$ cat config.mk
export PLATFORM = asap7
export DESIGN_NAME = stream_sum
export DESIGN_NICKNAME = d
export VERILOG_FILES = /design/src/rtl/stream_sum_pkg.sv /design/src/rtl/stream_skid.sv /design/src/rtl/stream_sum.sv
export SDC_FILE = /design/constraint.sdc
export NUM_CORES = 1
export LEC_CHECK = 0
export ABC_AREA = 1
export BUFFER_PORTS_ARGS = -buffer_cell BUFx2_ASAP7_75t_R
export CAP_MARGIN = 20
export CORE_MARGIN = 1
export CORE_UTILIZATION = 53
export CORNER = TC
export CTS_BUF_LIST = BUFx4_ASAP7_75t_R BUFx8_ASAP7_75t_R BUFx16f_ASAP7_75t_R
export DETAILED_ROUTE_END_ITERATION = 10
export PLACE_DENSITY = 0.78
export SLEW_MARGIN = 20
export SYNTH_ARGS = -nofsm -noshare
export SYNTH_HDL_FRONTEND = slang
export SYNTH_HIERARCHICAL = 1
export SYNTH_MINIMUM_KEEP_SIZE = 0
export SYNTH_SLANG_ARGS = --single-unit
export TNS_END_PERCENT = 1
$ cat constraint.sdc
# times in ps, capacitances in fF
create_clock -name clk -period 350 [get_ports clk]
set_input_delay 35 -clock clk [delete_from_list [all_inputs] [get_ports clk]]
set_output_delay 35 -clock clk [all_outputs]
set_load 0.5 [all_outputs]
$ cat src/rtl/stream_sum_pkg.sv
// rtl/stream_sum_pkg.sv - shared constants and FSM encoding for stream_sum and its helpers
package stream_sum_pkg;

  localparam int INT_N = 8;

  localparam logic TRUE  = 1'b1;
  localparam logic FALSE = 1'b0;

  typedef enum logic [1:0] {
    ST_IDLE  = 2'd0,
    ST_ACCUM = 2'd1,
    ST_EMIT  = 2'd2
  } state_e;

endpackage

$ cat src/rtl/stream_skid.sv
// rtl/stream_skid.sv - one-entry skid buffer for a valid/ready stream; empty path is combinational pass-through
module stream_skid
  import stream_sum_pkg::*;
#(
  parameter int N = INT_N
) (
  input  logic         clk,
  input  logic         nrst,
  input  logic [N-1:0] in_data,
  input  logic         in_valid,
  output logic         in_ready,
  output logic [N-1:0] out_data,
  output logic         out_valid,
  input  logic         out_ready
);

  logic         full_q, full_d;
  logic [N-1:0] data_q, data_d;

  always_ff @(posedge clk or negedge nrst) begin
    if (!nrst) begin
      full_q <= FALSE;
      data_q <= '0;
    end else begin
      full_q <= full_d;
      data_q <= data_d;
    end
  end

  always_comb begin
    full_d = full_q;
    data_d = data_q;
    if (full_q) begin
      if (out_ready) full_d = FALSE;
    end else if (in_valid && !out_ready) begin
      full_d = TRUE;
      data_d = in_data;
    end
  end

  assign in_ready  = !full_q;
  assign out_valid = full_q || in_valid;
  assign out_data  = full_q ? data_q : in_data;

endmodule

$ cat src/rtl/stream_sum.sv
// rtl/stream_sum.sv - reduces len stream elements to one sum; STREAM_SUM_SATURATE_EN selects saturating add plus ovf
module stream_sum
  import stream_sum_pkg::*;
#(
  parameter int N     = INT_N,
  parameter int ACC_W = 16,
  parameter int LEN_W = 8
) (
  input  logic             clk,
  input  logic             nrst,
  input  logic             in_valid,
  output logic             in_ready,
  input  logic [LEN_W-1:0] len,
  input  logic [N-1:0]     sIn,
  input  logic             sIn_valid,
  output logic             sIn_ready,
  output logic             out_valid,
  input  logic             out_ready,
`ifdef STREAM_SUM_SATURATE_EN
  output logic             ovf,
`endif
  output logic [ACC_W-1:0] sum
);

  state_e             state_q, state_d;
  logic [ACC_W-1:0]   acc_q, acc_d;
  logic [LEN_W-1:0]   rem_q, rem_d;
  logic               accept_en, start, fire, sk_in_ready, sk_valid;
  logic [N-1:0]       sk_data;

  assign accept_en = (state_q == ST_ACCUM);
  assign start     = in_valid && (state_q == ST_IDLE);
  assign fire      = sk_valid && accept_en;

  // The accumulator always drains the skid in ACCUM, so it only fills if that ever changes.
  stream_skid #(.N(N)) u_skid (
    .clk       (clk),
    .nrst      (nrst),
    .in_data   (sIn),
    .in_valid  (sIn_valid && accept_en),
    .in_ready  (sk_in_ready),
    .out_data  (sk_data),
    .out_valid (sk_valid),
    .out_ready (accept_en)
  );

  always_ff @(posedge clk or negedge nrst) begin
    if (!nrst) state_q <= ST_IDLE;
    else       state_q <= state_d;
  end

  always_comb begin
    state_d = state_q;
    case (state_q)
      ST_IDLE:  if (start) state_d = (len == '0) ? ST_EMIT : ST_ACCUM;
      ST_ACCUM: if (fire && rem_q == LEN_W'(1)) state_d = ST_EMIT;
      ST_EMIT:  if (out_ready) state_d = ST_IDLE;
      default:  state_d = ST_IDLE;
    endcase
  end

  always_comb begin
    in_ready  = (state_q == ST_IDLE);
    out_valid = (state_q == ST_EMIT);
    sIn_ready = accept_en && sk_in_ready;
    sum       = acc_q;
  end

`ifdef STREAM_SUM_SATURATE_EN
  logic           ovf_q, ovf_d;
  logic [ACC_W:0] add_w;

  always_comb begin
    add_w = (ACC_W+1)'(acc_q) + (ACC_W+1)'(sk_data);
    acc_d = acc_q;
    rem_d = rem_q;
    ovf_d = ovf_q;
    if (start) begin
      acc_d = '0;
      rem_d = len;
      ovf_d = FALSE;
    end else if (fire) begin
      rem_d = rem_q - LEN_W'(1);
      if (add_w[ACC_W]) begin
        acc_d = '1;
        ovf_d = TRUE;
      end else begin
        acc_d = add_w[ACC_W-1:0];
      end
    end
  end

  always_ff @(posedge clk or negedge nrst) begin
    if (!nrst) ovf_q <= FALSE;
    else       ovf_q <= ovf_d;
  end

  // Hidden while still reducing; held through IDLE until the next start clears it.
  assign ovf = ovf_q && (state_q != ST_ACCUM);
`else
  always_comb begin
    acc_d = acc_q;
    rem_d = rem_q;
    if (start) begin
      acc_d = '0;
      rem_d = len;
    end else if (fire) begin
      rem_d = rem_q - LEN_W'(1);
      acc_d = acc_q + ACC_W'(sk_data);
    end
  end
`endif

  always_ff @(posedge clk or negedge nrst) begin
    if (!nrst) begin
      acc_q <= '0;
      rem_q <= '0;
    end else begin
      acc_q <= acc_d;
      rem_q <= rem_d;
    end
  end

endmodule

Yosys cells after proc, flatten, opt, wreduce, memory -nomap -nowiden
Cells that the tools add are included.

storage, ports and cells
  bits in writable memories = 0
  bits in registers = 35
  logic and storage cells = 41
  memory bits (read-only) = 0
  output and inout bits = 19
  bits of input ports = 21
  memories = 0
  latch bits = 0

operators by class
  $lt $le $gt $ge = 0
  reductions and logical operators = 14
  bitwise logic cells = 1
  mux-type cells = 13
  div/mod/pow operators = 0
  equal/unequal tests = 6
  $add $sub $neg = 2
  multiply operators = 0
  shift-type cells = 0

operators by type and width
  kind                                                   number
  two-way mux 16 bit                                     2
  two-way mux 8 bit                                      3
  adder 16 x 8 -> 16 bit                                 1
  == test 8 x 1 -> 1 bit, second input constant          1
  zero test 8 bit                                        1
  two-way mux 2 bit                                      4
  subtractor 8 x 1 -> 8 bit, second input constant       1
  logical AND 1 bit                                      6
  inequality test 2 x 1 -> 1 bit, second input constant  3
  case mux 2 bit (3 select lines)                        1
  two-way mux 1 bit                                      3
  AND reduction 3 bit                                    1
  == test 2 x 1 -> 1 bit, second input constant          1
  == test 2 bit, second input constant                   1
  zero test 1 bit                                        2
  zero test 2 bit                                        1
  AND reduction 2 bit                                    1
  nonzero test 2 bit                                     1
  logical OR 1 bit                                       1
  inverter 1 bit                                         1

Logic depth before layout (Yosys ltp)
Gate-level depths: netlist (run 1).

  depth after elaboration = 7
  gate-level depth with buffers = 15
  mapped depth without buffers = 13

Modules after synthesis
The synthesis (run 1) kept the hierarchy.

modules (own cells, without submodules)
  module       sequential area each (µm²)  times used  cells each  area each (µm²)
  stream_sum   9.856                       1           251         30.458
  stream_skid  3.412                       1           67          8.923

Least setup slack after synthesis (run 1)
OpenSTA, ideal clock, no wires.

  path type = register to register
  start = register u_skid.full_q
  end = register acc_q[14] (netlist: sum[14])
  path buffers = 2
  arrival = 349.7 ps
  data required time = 328.4 ps
  setup slack = -21.4 ps
  period minus slack after synthesis = 371.4 ps
  stages on the path, launching flop included = 16
  cell sequence = DFFASRHQNx1 > BUFx12f > BUFx12f > NOR2x1 > AO21x2 > NAND2x1 > INVx1 > FAx1 > INVx1 > NAND2x1 > NOR2x1 > OAI21x1 > OAI21x1 > NAND2x1 > OAI21x1 > NOR2x2

between the ends
  longest elaborated chain between the ends = 4
  elaborated cells on any way between the ends = 7
  those cells by class = add/sub: 1; mux: 3; reduce/logical: 3

ends and longest elaborated chain
  element                 RTL line           RTL
  from (decl)             stream_skid.sv:17  logic full_q, full_d;
  from (signal assigned)  stream_skid.sv:25  full_q <= full_d;
  two-way mux 8 bit       stream_skid.sv:43  assign out_data = full_q ? data_q : in_data;
  via sk_data[0]          stream_sum.sv:29   logic [N-1:0] sk_data;
  adder 16 x 8 -> 16 bit  stream_sum.sv:109  acc_d = acc_q + ACC_W'(sk_data);
  two-way mux 16 bit      stream_sum.sv:107  end else if (fire) begin
  two-way mux 16 bit      stream_sum.sv:104  if (start) begin
  to (signal assigned)    stream_sum.sv:116  acc_q <= '0;
  to (signal assigned)    stream_sum.sv:119  acc_q <= acc_d;
  to (decl)               stream_sum.sv:26   logic [ACC_W-1:0] acc_q, acc_d;

The timed path passes the listed nets, and every way through them passes these cells. The select of a mux whose other input is x is not followed.
A chain may end at the register's enable or synchronous reset.

Worst setup path after layout (run 1)
Ends and elaborated chain as after synthesis.

==> results of run 1 <==
-- sequential cells by signal (all words and copies together), names as in the netlist --
| register | cells |
|---|---|
| sum | 16 |
| state_q | 2 |
| rem_q | 8 |
| u_skid/full_q | 1 |
| u_skid/data_q | 8 |
-- path summary, 6_finish.rpt --
kind                                from          to  cells past startpoint
max reg2reg                u_skid/full_q     sum[14]                     14
max in group asynchronous           nrst      sum[8]                      1
min in group clk                  len[6]    rem_q[6]                      3
max                        u_skid/full_q     sum[14]                     14
min reg2reg                       sum[1]      sum[1]                      1
min                                 nrst  state_q[1]                      1
-- logic make-up after synthesis --
group / Yosys count / share of synthesized area (%)
AO/OA/AOI/OAI: 86 / 24.4
other: 2 / 0.222
adder cells (fa/ha/maj): 1 / 0.518
AND/OR/NAND/NOR: 110 / 26.1
XOR/XNOR: 10 / 4.07
buffers and inverters: 74 / 11.0
flip-flops: 35 / 33.7
-- power groups by stage --
| stage | Sequential, W | Clock (W) | Combinational [W] |
|---|---|---|---|
| finish | 0.000217 | 0.0000881 | 0.000513 |
| global route | 0.000221 | 0.0000928 | 0.000539 |
| CTS | 0.000217 | 0.0000894 | 0.000497 |
| detailed placement | 0.000220 | 0 | 0.000493 |
| global placement | 0.000219 | 0 | 0.000490 |
| floorplan | 0.000213 | 0 | 0.000433 |
-- layout make-up --
class / count / area share [%]
Multi-Input combinational cell: 207 / 46.0
Sequential cell: 35 / 27.8
Timing Repair Buffer: 67 / 11.0
Inverter: 65 / 6.26
Tap cell: 62 / 3.78
Tie cell: 35 / 3.20
Clock buffer: 7 / 1.80
Clock inverter: 1 / 0.183
-- per-stage QoR --
step                      hold slack [ps]  util, %
after floorplan                      13.8        -
after global placement               58.5     63.3
after detailed placement             58.6     63.3
after CTS                            4.58     65.5
after global routing                 4.22     66.5
final                                3.60     66.5
-- critical path: stages (launching register included) --
cell         delay, ps
DFFASRHQNx1         69
BUFx6f              28
NOR2x2              10
AO21x2              31
NAND2x2             15
INVx2               10
FAx1                20
INVx1               18
NAND2x1             22
NOR2x1              15
OAI21x1             19
OAI21x1             17
NAND2x1             25
OAI21x1             18
NOR2x2              11
-- Yosys cell counts (all sizes together) --
cell / count
AO21: 20
DFFASRHQN: 35
AO22: 2
XOR2: 5
INV: 65
OAI21: 34
AND4: 1
BUF: 9
OR2: 3
NAND3: 2
AND3: 9
NAND2: 36
AND5: 1
AO32: 5
AOI22: 1
NOR2: 35
OR4: 2
OA211: 3
AO221: 1
OR3: 7
FA: 1
XNOR2: 5
OAI22: 3
OA21: 6
AOI21: 10
TIEHI: 2
AOI211: 1
AND2: 14
-- repair_timing --
action                                 in CTS  in global routing
setup endpoints to repair                   1                  9
gates resized for setup                     0                  7
endpoints found under the hold margin       9                  0
hold buffers                                9                  0
gates cloned                                0                  1
pin swaps                                   1                  7
setup buffers                               0                  5
-- placed cells by master (no fill, tap or decap), types with 2 or more instances in the layout --
cell,synthesis,layout
AND2x2,14,13
AND3x1,9,7
AND3x2,0,2
AO21x1,18,14
AO21x2,2,6
AO32x1,5,5
AOI21x1,10,10
BUFx2,1,49
BUFx3,2,16
BUFx4,0,5
BUFx6f,4,2
BUFx8,0,2
DFFASRHQNx1,35,35
INVx1,60,59
INVx2,2,3
INVx3,2,2
INVx4,1,2
NAND2x1,34,33
NAND2x2,2,3
NOR2x1,32,31
NOR2x2,3,4
OA211x2,3,3
OA21x2,6,6
OAI21x1,34,34
OAI22x1,3,3
OR2x2,3,3
OR3x1,7,7
OR4x1,2,2
TIEHIx1,2,35
XNOR2x2,5,5
XOR2x2,5,5
-- per-layer routing --
layer	vias up	wire, um	global-route usage [%]
M1	1170	-	-
M2	1599	255	16.8
M3	148	386	18.0
M4	32	64	2.14
M5	0	28	2.83
M6	0	0	0
M7	-	0	0
==> results.cfg, run 1 <==
[run_status]
outcome = finished, final reports clean

[finish]
n_antenna_cell = 0
finalInstanceArea_um2 = 47.8
post_route_cells_drive_above_1_share_pct = 32.1
num-nets-final = 438
fill_cells = 411
syn_to_final_growth_pct = 21.3
register_area_um2 = 13.3
final-instance-count-excl-fill = 479
multi_input_area_um2 = 22.0

[critical_path]
worstSetupStartpointType = flip-flop
rrSetupSlack_ps = 1
critPathMaxFanout = 7
crit_path_end_kind = flip-flop
critPathArrivalTime_ps = 386
path_class = reg -> reg
worstPathRequired_ps = 388

[drt]
wl_um = 735
route.detailed.drc = 0
vias = 2949
drt-pass1-iter-count = 4
via_per_inst = 6.16
wl_per_cell_um = 1.53
ant_nets = 0
initialDrtViolationCount = 53

[logic_synthesis]
synth-seq-area-share_pct = 33.7
synth_top_cell_by_area = DFFASRHQNx1
synth.avg_cell_area_um2 = 0.124
netlist_top_cells_area = DFFASRHQNx1 (34%), OAI21x1 (10%), NAND2x1 (7.6%)
ys_types = 38
ys_ff_latch = 35
syn_inst = 318
mappedNetlistArea_um2 = 39.4
yosys_warnings = 33
netlist.area_leader.share_pct = 33.7

[clock_network]
clkSlewWorstSetupHoldPaths_ps = 25
cts_made_buffers = 5
ctsHtreeMaxLevel = 2
clock_path_buffers = 2
cts_root_buffer = BUFx4
cts_tree = built
clk_latency_ps = 56
numClockSinks = 35

[pwr]
p_int_w = 0.000445
power_w = 0.000818
clkPwrFrac_pct = 10.8
sequentialPowerShare_pct = 26.6
p_sw_share_pct = 45.6
p_switching_w = 0.000373
power_leakage_nw = 34.1
powerDensity_nw_per_um2 = 17100
vdd_ir_drop_max_v = 0.00443
pwr-share-comb_pct = 62.7

[flow_run]
maxCapViolCount = 0

[sta]
hold_violations = 0
setup_slack_ps = 1.15
fin_crit_sh_pct = 99.7
min_period_ps = 349
finalClockSkew_ps = 4.55
tns_ps = 0
setup-violations-final = 0
max_freq_mhz = 2870
rsz0062_at_grt = yes
worst_slew_pin_slew_ps = 163
slew-limit-headroom_pct = 48.9
maxSlewViolCount = 0

[min_path]
hold_path_class = in -> async

[placed_design]
placed_area_um2 = 45.5
dp_hpwl_um = 583
dp.cells = 456
numPortBuffers = 39
pre_cts_slack_ps = 6.04
gp_congestion = 0.550

[grt]
grt_pass1_vias = 2861
grt_first_pass_wirelength_um = 1210
grt_usage_pct = 8.22
grt_max_degree = 36
grt-ovfl-total = 0

[floorplanning]
io_pins = 40
start_util_pct = 54.8
num_rows = 31
core_um2 = 71.9
die_x_um = 10.6
die_h_um = 10.6
die-area_um2 = 113
(Power assumes the default switching activity.)
==> run 2, diff against run 1 <==
--- a/config.mk
+++ b/config.mk
@@ -13,7 +13,7 @@
 export CORNER = TC
 export CTS_BUF_LIST = BUFx4_ASAP7_75t_R BUFx8_ASAP7_75t_R BUFx16f_ASAP7_75t_R
 export DETAILED_ROUTE_END_ITERATION = 10
-export PLACE_DENSITY = 0.78
+export PLACE_DENSITY = 0.81
 export SLEW_MARGIN = 20
 export SYNTH_ARGS = -nofsm -noshare
 export SYNTH_HDL_FRONTEND = slang
==> results.cfg, run 2 (same netlist as run 1, synthesis figures left out) <==
[run_status]
outcome = finished, final reports clean

[critical_path]
crit_path_start = u_skid/full_q
critPathArrivalTime_ps = 380
worstPathRequired_ps = 389
crit_slowest_cell = DFFASRHQNx1
critPathMaxFanout = 3
crit_path_end_kind = flip-flop
r2r-end = sum[12]
cp_cell_sequence = BUFx3 -> NOR2x2 -> AO21x2 -> NAND2x2 -> INVx2 -> FAx1 -> INVx1 -> NAND2x1 -> OAI21x1 -> NAND2x1 -> AOI21x1 -> AO21x1 -> NOR2x1
rrSetupSlack_ps = 9
path_buf_inv = 3
max_stage_delay_ps = 66
cp_top_family = compound AO/OA/AOI/OAI gates
worstSetupStartpointType = flip-flop
crit_cells = 13
rr_startpoint = u_skid/full_q
path_class = reg -> reg
r2r_cells = 13
crit_path_end = sum[12]
crit_path_frequent_cell = NAND2x1

[grt]
grt_first_pass_wirelength_um = 1230
grt_busiest_layer = M3
grt_pass1_vias = 2773
m3_usage_pct = 18.2
grt_usage_pct = 8.51
grt_util_m4_pct = 2.58
grt_max_degree = 36
use_m2_pct = 17.7
grt-ovfl-total = 0

[clock_network]
cts_made_buffers = 5
cts_root_buffer = BUFx4
cts_tree = built
clkSlewWorstSetupHoldPaths_ps = 22
clock_path_buffers = 2
numClockSinks = 35
clk_latency_ps = 56
ctsHtreeMaxLevel = 2

[min_path]
min-delay-start = len[6]
hold_path_class = in -> reg

[finish]
final_common_cell = INVx1
finalCoreUtilization_pct = 65.7
num-nets-final = 435
syn_to_final_growth_pct = 19.8
final-instance-count-excl-fill = 476
largest_register_ffs = 16
final_cell_mix = INVx1 (59), BUFx2 (48), DFFASRHQNx1 (35), TIEHIx1 (35), OAI21x1 (34)
post_route_cells_drive_above_1_share_pct = 30.7
n_antenna_cell = 0

[drt]
initialDrtViolationCount = 39
ant_nets = 0
wl_um = 730
vias = 2922
drt-pass1-iter-count = 4
route.detailed.drc = 0
via_per_inst = 6.14
wl_per_cell_um = 1.53

[floorplanning]
die_h_um = 10.6
io_pins = 40
die-area_um2 = 113
start_util_pct = 54.8
die_x_um = 10.6
core_um2 = 71.9
num_rows = 31

[sta]
hold_violations = 0
max_freq_mhz = 2930
rsz0062_at_grt = yes
finalClockSkew_ps = 3.04
setup_slack_ps = 8.69
whs_ps = 4.46
slew-limit-headroom_pct = 50.7
worst_slew_pin_slew_ps = 158
setup-violations-final = 0
min_period_ps = 341
maxSlewViolCount = 0
fin_crit_sh_pct = 97.5

[placed_design]
dp.cells = 456
dp_hpwl_um = 579
gp_congestion = 0.568
pre_cts_slack_ps = 1.99
numPortBuffers = 39

[pwr]
powerDensity_nw_per_um2 = 16900
power_w = 0.000797
power_leakage_nw = 33.1
vdd_ir_drop_max_v = 0.00546

[flow_run]
maxCapViolCount = 0
## run 2: changes by cell type in the layout (fill, tap and decap cells not counted), sizes merged
| cell | change |
|---|---|
| BUF | -3 |
## run 2: worst min-delay path: stages
cell     delay, ps
BUFx2           17
OAI22x1         13
NOR2x1          11
## run 2: stage by stage
stage	area, um2	setup TNS [ps]
after floorplan	40.9	-28.1
after global placement	45.5	0
after detailed placement	45.5	0
after CTS	47.1	0
after global routing	47.2	-16.7
final	47.2	0
## run 2: routing by layer
metal  vias to the layer above  wire length (um)
M1                        1164                 -
M2                        1586               258
M3                         147               376
M4                          25                74
M5                           0                20
M6                           0                 0
M7                           -                 0
## run 2: layout make-up
cell class	instances	area [um2]
Tie cell	35	1.53
Timing Repair Buffer	64	4.96
Sequential cell	35	13.3
Clock buffer	7	0.714
Fill cell	396	24.7
Tap cell	62	1.81
Clock inverter	1	0.0583
Inverter	65	2.99
Multi-Input combinational cell	207	21.9
## run 2: how the worst min path moves through the flow
stage | endpoint | slack (ps) | cells past startpoint
after detailed placement | u_skid/data_q[6] | 59 | 3
final | rem_q[6] | 4 | 3
after floorplan | rem_q[0] | 14 | 0
after global placement | u_skid/data_q[7] | 58 | 3
after global routing | rem_q[6] | 3 | 3
after CTS | rem_q[6] | 4 | 3
## run 2: what timing repair did
item	CTS	global route
hold buffers	9	0
setup buffers	2	1
setup endpoints to repair	2	8
resized for setup	0	2
pin swaps	0	2
hold endpoints to repair	9	0
## run 2: report_power, final
part	total, W	internal [W]	switching, W
Clock	0.0000774	0.0000366	0.0000408
Sequential	0.000218	0.000169	0.0000488
Combinational	0.000501	0.000221	0.000280
==> run 3, diff against run 2 <==
--- a/config.mk
+++ b/config.mk
@@ -9,11 +9,11 @@
 export BUFFER_PORTS_ARGS = -buffer_cell BUFx2_ASAP7_75t_R
 export CAP_MARGIN = 20
 export CORE_MARGIN = 1
-export CORE_UTILIZATION = 53
+export CORE_UTILIZATION = 54
 export CORNER = TC
-export CTS_BUF_LIST = BUFx4_ASAP7_75t_R BUFx8_ASAP7_75t_R BUFx16f_ASAP7_75t_R
+export CTS_BUF_LIST = BUFx2_ASAP7_75t_R
 export DETAILED_ROUTE_END_ITERATION = 10
-export PLACE_DENSITY = 0.81
+export PLACE_DENSITY = 0.83
 export SLEW_MARGIN = 20
 export SYNTH_ARGS = -nofsm -noshare
 export SYNTH_HDL_FRONTEND = slang
==> results.cfg, run 3 (same netlist as run 1, synthesis figures left out) <==
[grt]
grt_first_pass_wirelength_um = 1260
grt_usage_pct = 8.71
grt_max_degree = 36
m3_usage_pct = 18.9
grt_busiest_layer = M3
grt_util_m4_pct = 2.41
grt-ovfl-total = 0
grt_pass1_vias = 2873
use_m2_pct = 18.7

[drt]
drt-pass1-iter-count = 4
initialDrtViolationCount = 26
wl_per_cell_um = 1.54
ant_nets = 0
wl_um = 736
vias = 2971
via_per_inst = 6.23
route.detailed.drc = 0

[finish]
n_antenna_cell = 0
largest_register_ffs = 16
num-nets-final = 436
multi_input_area_um2 = 21.9
post_route_cells_drive_above_1_share_pct = 30.8
final_common_cell = INVx1
final-instance-count-excl-fill = 477
syn_to_final_growth_pct = 19.7
final_cell_mix = INVx1 (59), BUFx2 (54), DFFASRHQNx1 (35), TIEHIx1 (35), OAI21x1 (34)
fill_cells = 412
register_area_um2 = 13.3

[critical_path]
crit_path_frequent_cell = OAI21x1
crit_slowest_cell = DFFASRHQNx1
worstSetupStartpointType = flip-flop
path_class = reg -> reg
cp_cell_sequence = BUFx3 -> NOR2x2 -> AO21x2 -> NAND2x2 -> INVx2 -> FAx1 -> INVx1 -> NAND2x1 -> NOR2x1 -> OAI21x1 -> OAI21x1 -> NAND2x1 -> OAI21x1 -> NOR2x2
crit_path_end_kind = flip-flop
worstPathRequired_ps = 385
cp_top_family = simple AND/OR/NAND/NOR gates
max_stage_delay_ps = 69
critPathMaxFanout = 3
crit_cells = 14
critPathArrivalTime_ps = 382
r2r_cells = 14
path_buf_inv = 3

[placed_design]
gp_congestion = 0.572
dp_hpwl_um = 578
pre_cts_slack_ps = -0.00563
dp.cells = 454
numPortBuffers = 39

[sta]
worst_slew_pin_slew_ps = 162
rsz0062_at_grt = yes
maxSlewViolCount = 0
finalClockSkew_ps = 4.74
setup-violations-final = 0
setup_slack_ps = 3.47
max_freq_mhz = 2890
min_period_ps = 347
hold_violations = 0
fin_crit_sh_pct = 99.0
slew-limit-headroom_pct = 49.5

[clock_network]
clk_latency_ps = 52
cts_root_buffer = BUFx2
ctsHtreeMaxLevel = 2
clkSlewWorstSetupHoldPaths_ps = 34
clock_path_buffers = 2
cts_made_buffers = 5
numClockSinks = 35
cts_tree = built

[min_path]
hold_depth = 3
hold_path_class = in -> reg

[flow_run]
maxCapViolCount = 0

[pwr]
clkPwrFrac_pct = 7.6
vdd_ir_drop_max_v = 0.00494
p_switching_w = 0.000371
powerDensity_nw_per_um2 = 16600
power_leakage_nw = 33.0
sequentialPowerShare_pct = 27.8
pwr-share-comb_pct = 64.6
p_int_w = 0.000413
p_sw_share_pct = 47.3

[run_status]
outcome = finished, final reports clean

[floorplanning]
die_x_um = 10.5
core_um2 = 71.0
io_pins = 40
die-area_um2 = 111
start_util_pct = 55.5
num_rows = 31
die_h_um = 10.5
[run 3: tightest hold or removal path, delay by kind of cell]
kind | cells | cell delay, ps
AOI/OAI and AO/OA | 1 | 13
buffers and inverters | 1 | 17
and+or+nand+nor | 1 | 11
[run 3: power groups by stage]
stage          Combinational, W  Clock [W]  Sequential [W]
3_3_place_gp           0.000485          0        0.000220
6_report               0.000507  0.0000595        0.000218
3_5_place_dp           0.000491          0        0.000221
2_1_floorplan          0.000433          0        0.000213
5_1_grt                0.000535  0.0000631        0.000221
4_1_cts                0.000500  0.0000603        0.000218
[run 3: through the flow]
stage / hold WS (ps) / total power, W / util, % / TNS, ps / instance area (um2)
floorplan: 13.8 / 0.000646 / - / -28.1 / 40.9
global placement: 58.6 / 0.000705 / 63.9 / 0 / 45.3
detailed placement: 59.0 / 0.000712 / 63.9 / -0.00563 / 45.3
CTS: 3.92 / 0.000778 / 66.0 / 0 / 46.8
global route: 2.84 / 0.000819 / 66.4 / -28.3 / 47.1
finish: 5.04 / 0.000785 / 66.4 / 0 / 47.1
[run 3: metal layers]
layer / wire length (um) / part of all wire, % / up-vias
M2: 258 / 35 / 1618
M1: - / - / 1166
M4: 71 / 9.6 / 29
M7: 0 / 0 / -
M3: 384 / 52 / 158
M6: 0 / 0 / 0
M5: 22 / 3.0 / 0
[run 3: final timing paths]
check / from / to / slack, ps
hold reg to reg: sum[1] / sum[1] / 62
setup reg to reg: u_skid/full_q / sum[14] / 3
hold / removal: len[6] / rem_q[6] / 5
max in group asynchronous: nrst / rem_q[5] / 309
setup / recovery: u_skid/full_q / sum[14] / 3
min in group asynchronous: nrst / sum[15] / 7
[run 3: repair_timing]
item | in CTS | in global routing
setup endpoints to repair | 3 | 12
hold buffers | 9 | 0
pin swaps | 0 | 11
resized for setup | 0 | 3
setup buffers | 3 | 3
endpoints found under the hold margin | 9 | 0
[run 3: cell type report]
type                            instances  area share, %
Sequential cell                        35           28.1
Tap cell                               62           3.84
Clock buffer                            6          0.928
Inverter                               65           6.34
Clock inverter                          2          0.247
Multi-Input combinational cell        207           46.4
Timing Repair Buffer                   65           10.9
Tie cell                               35           3.25
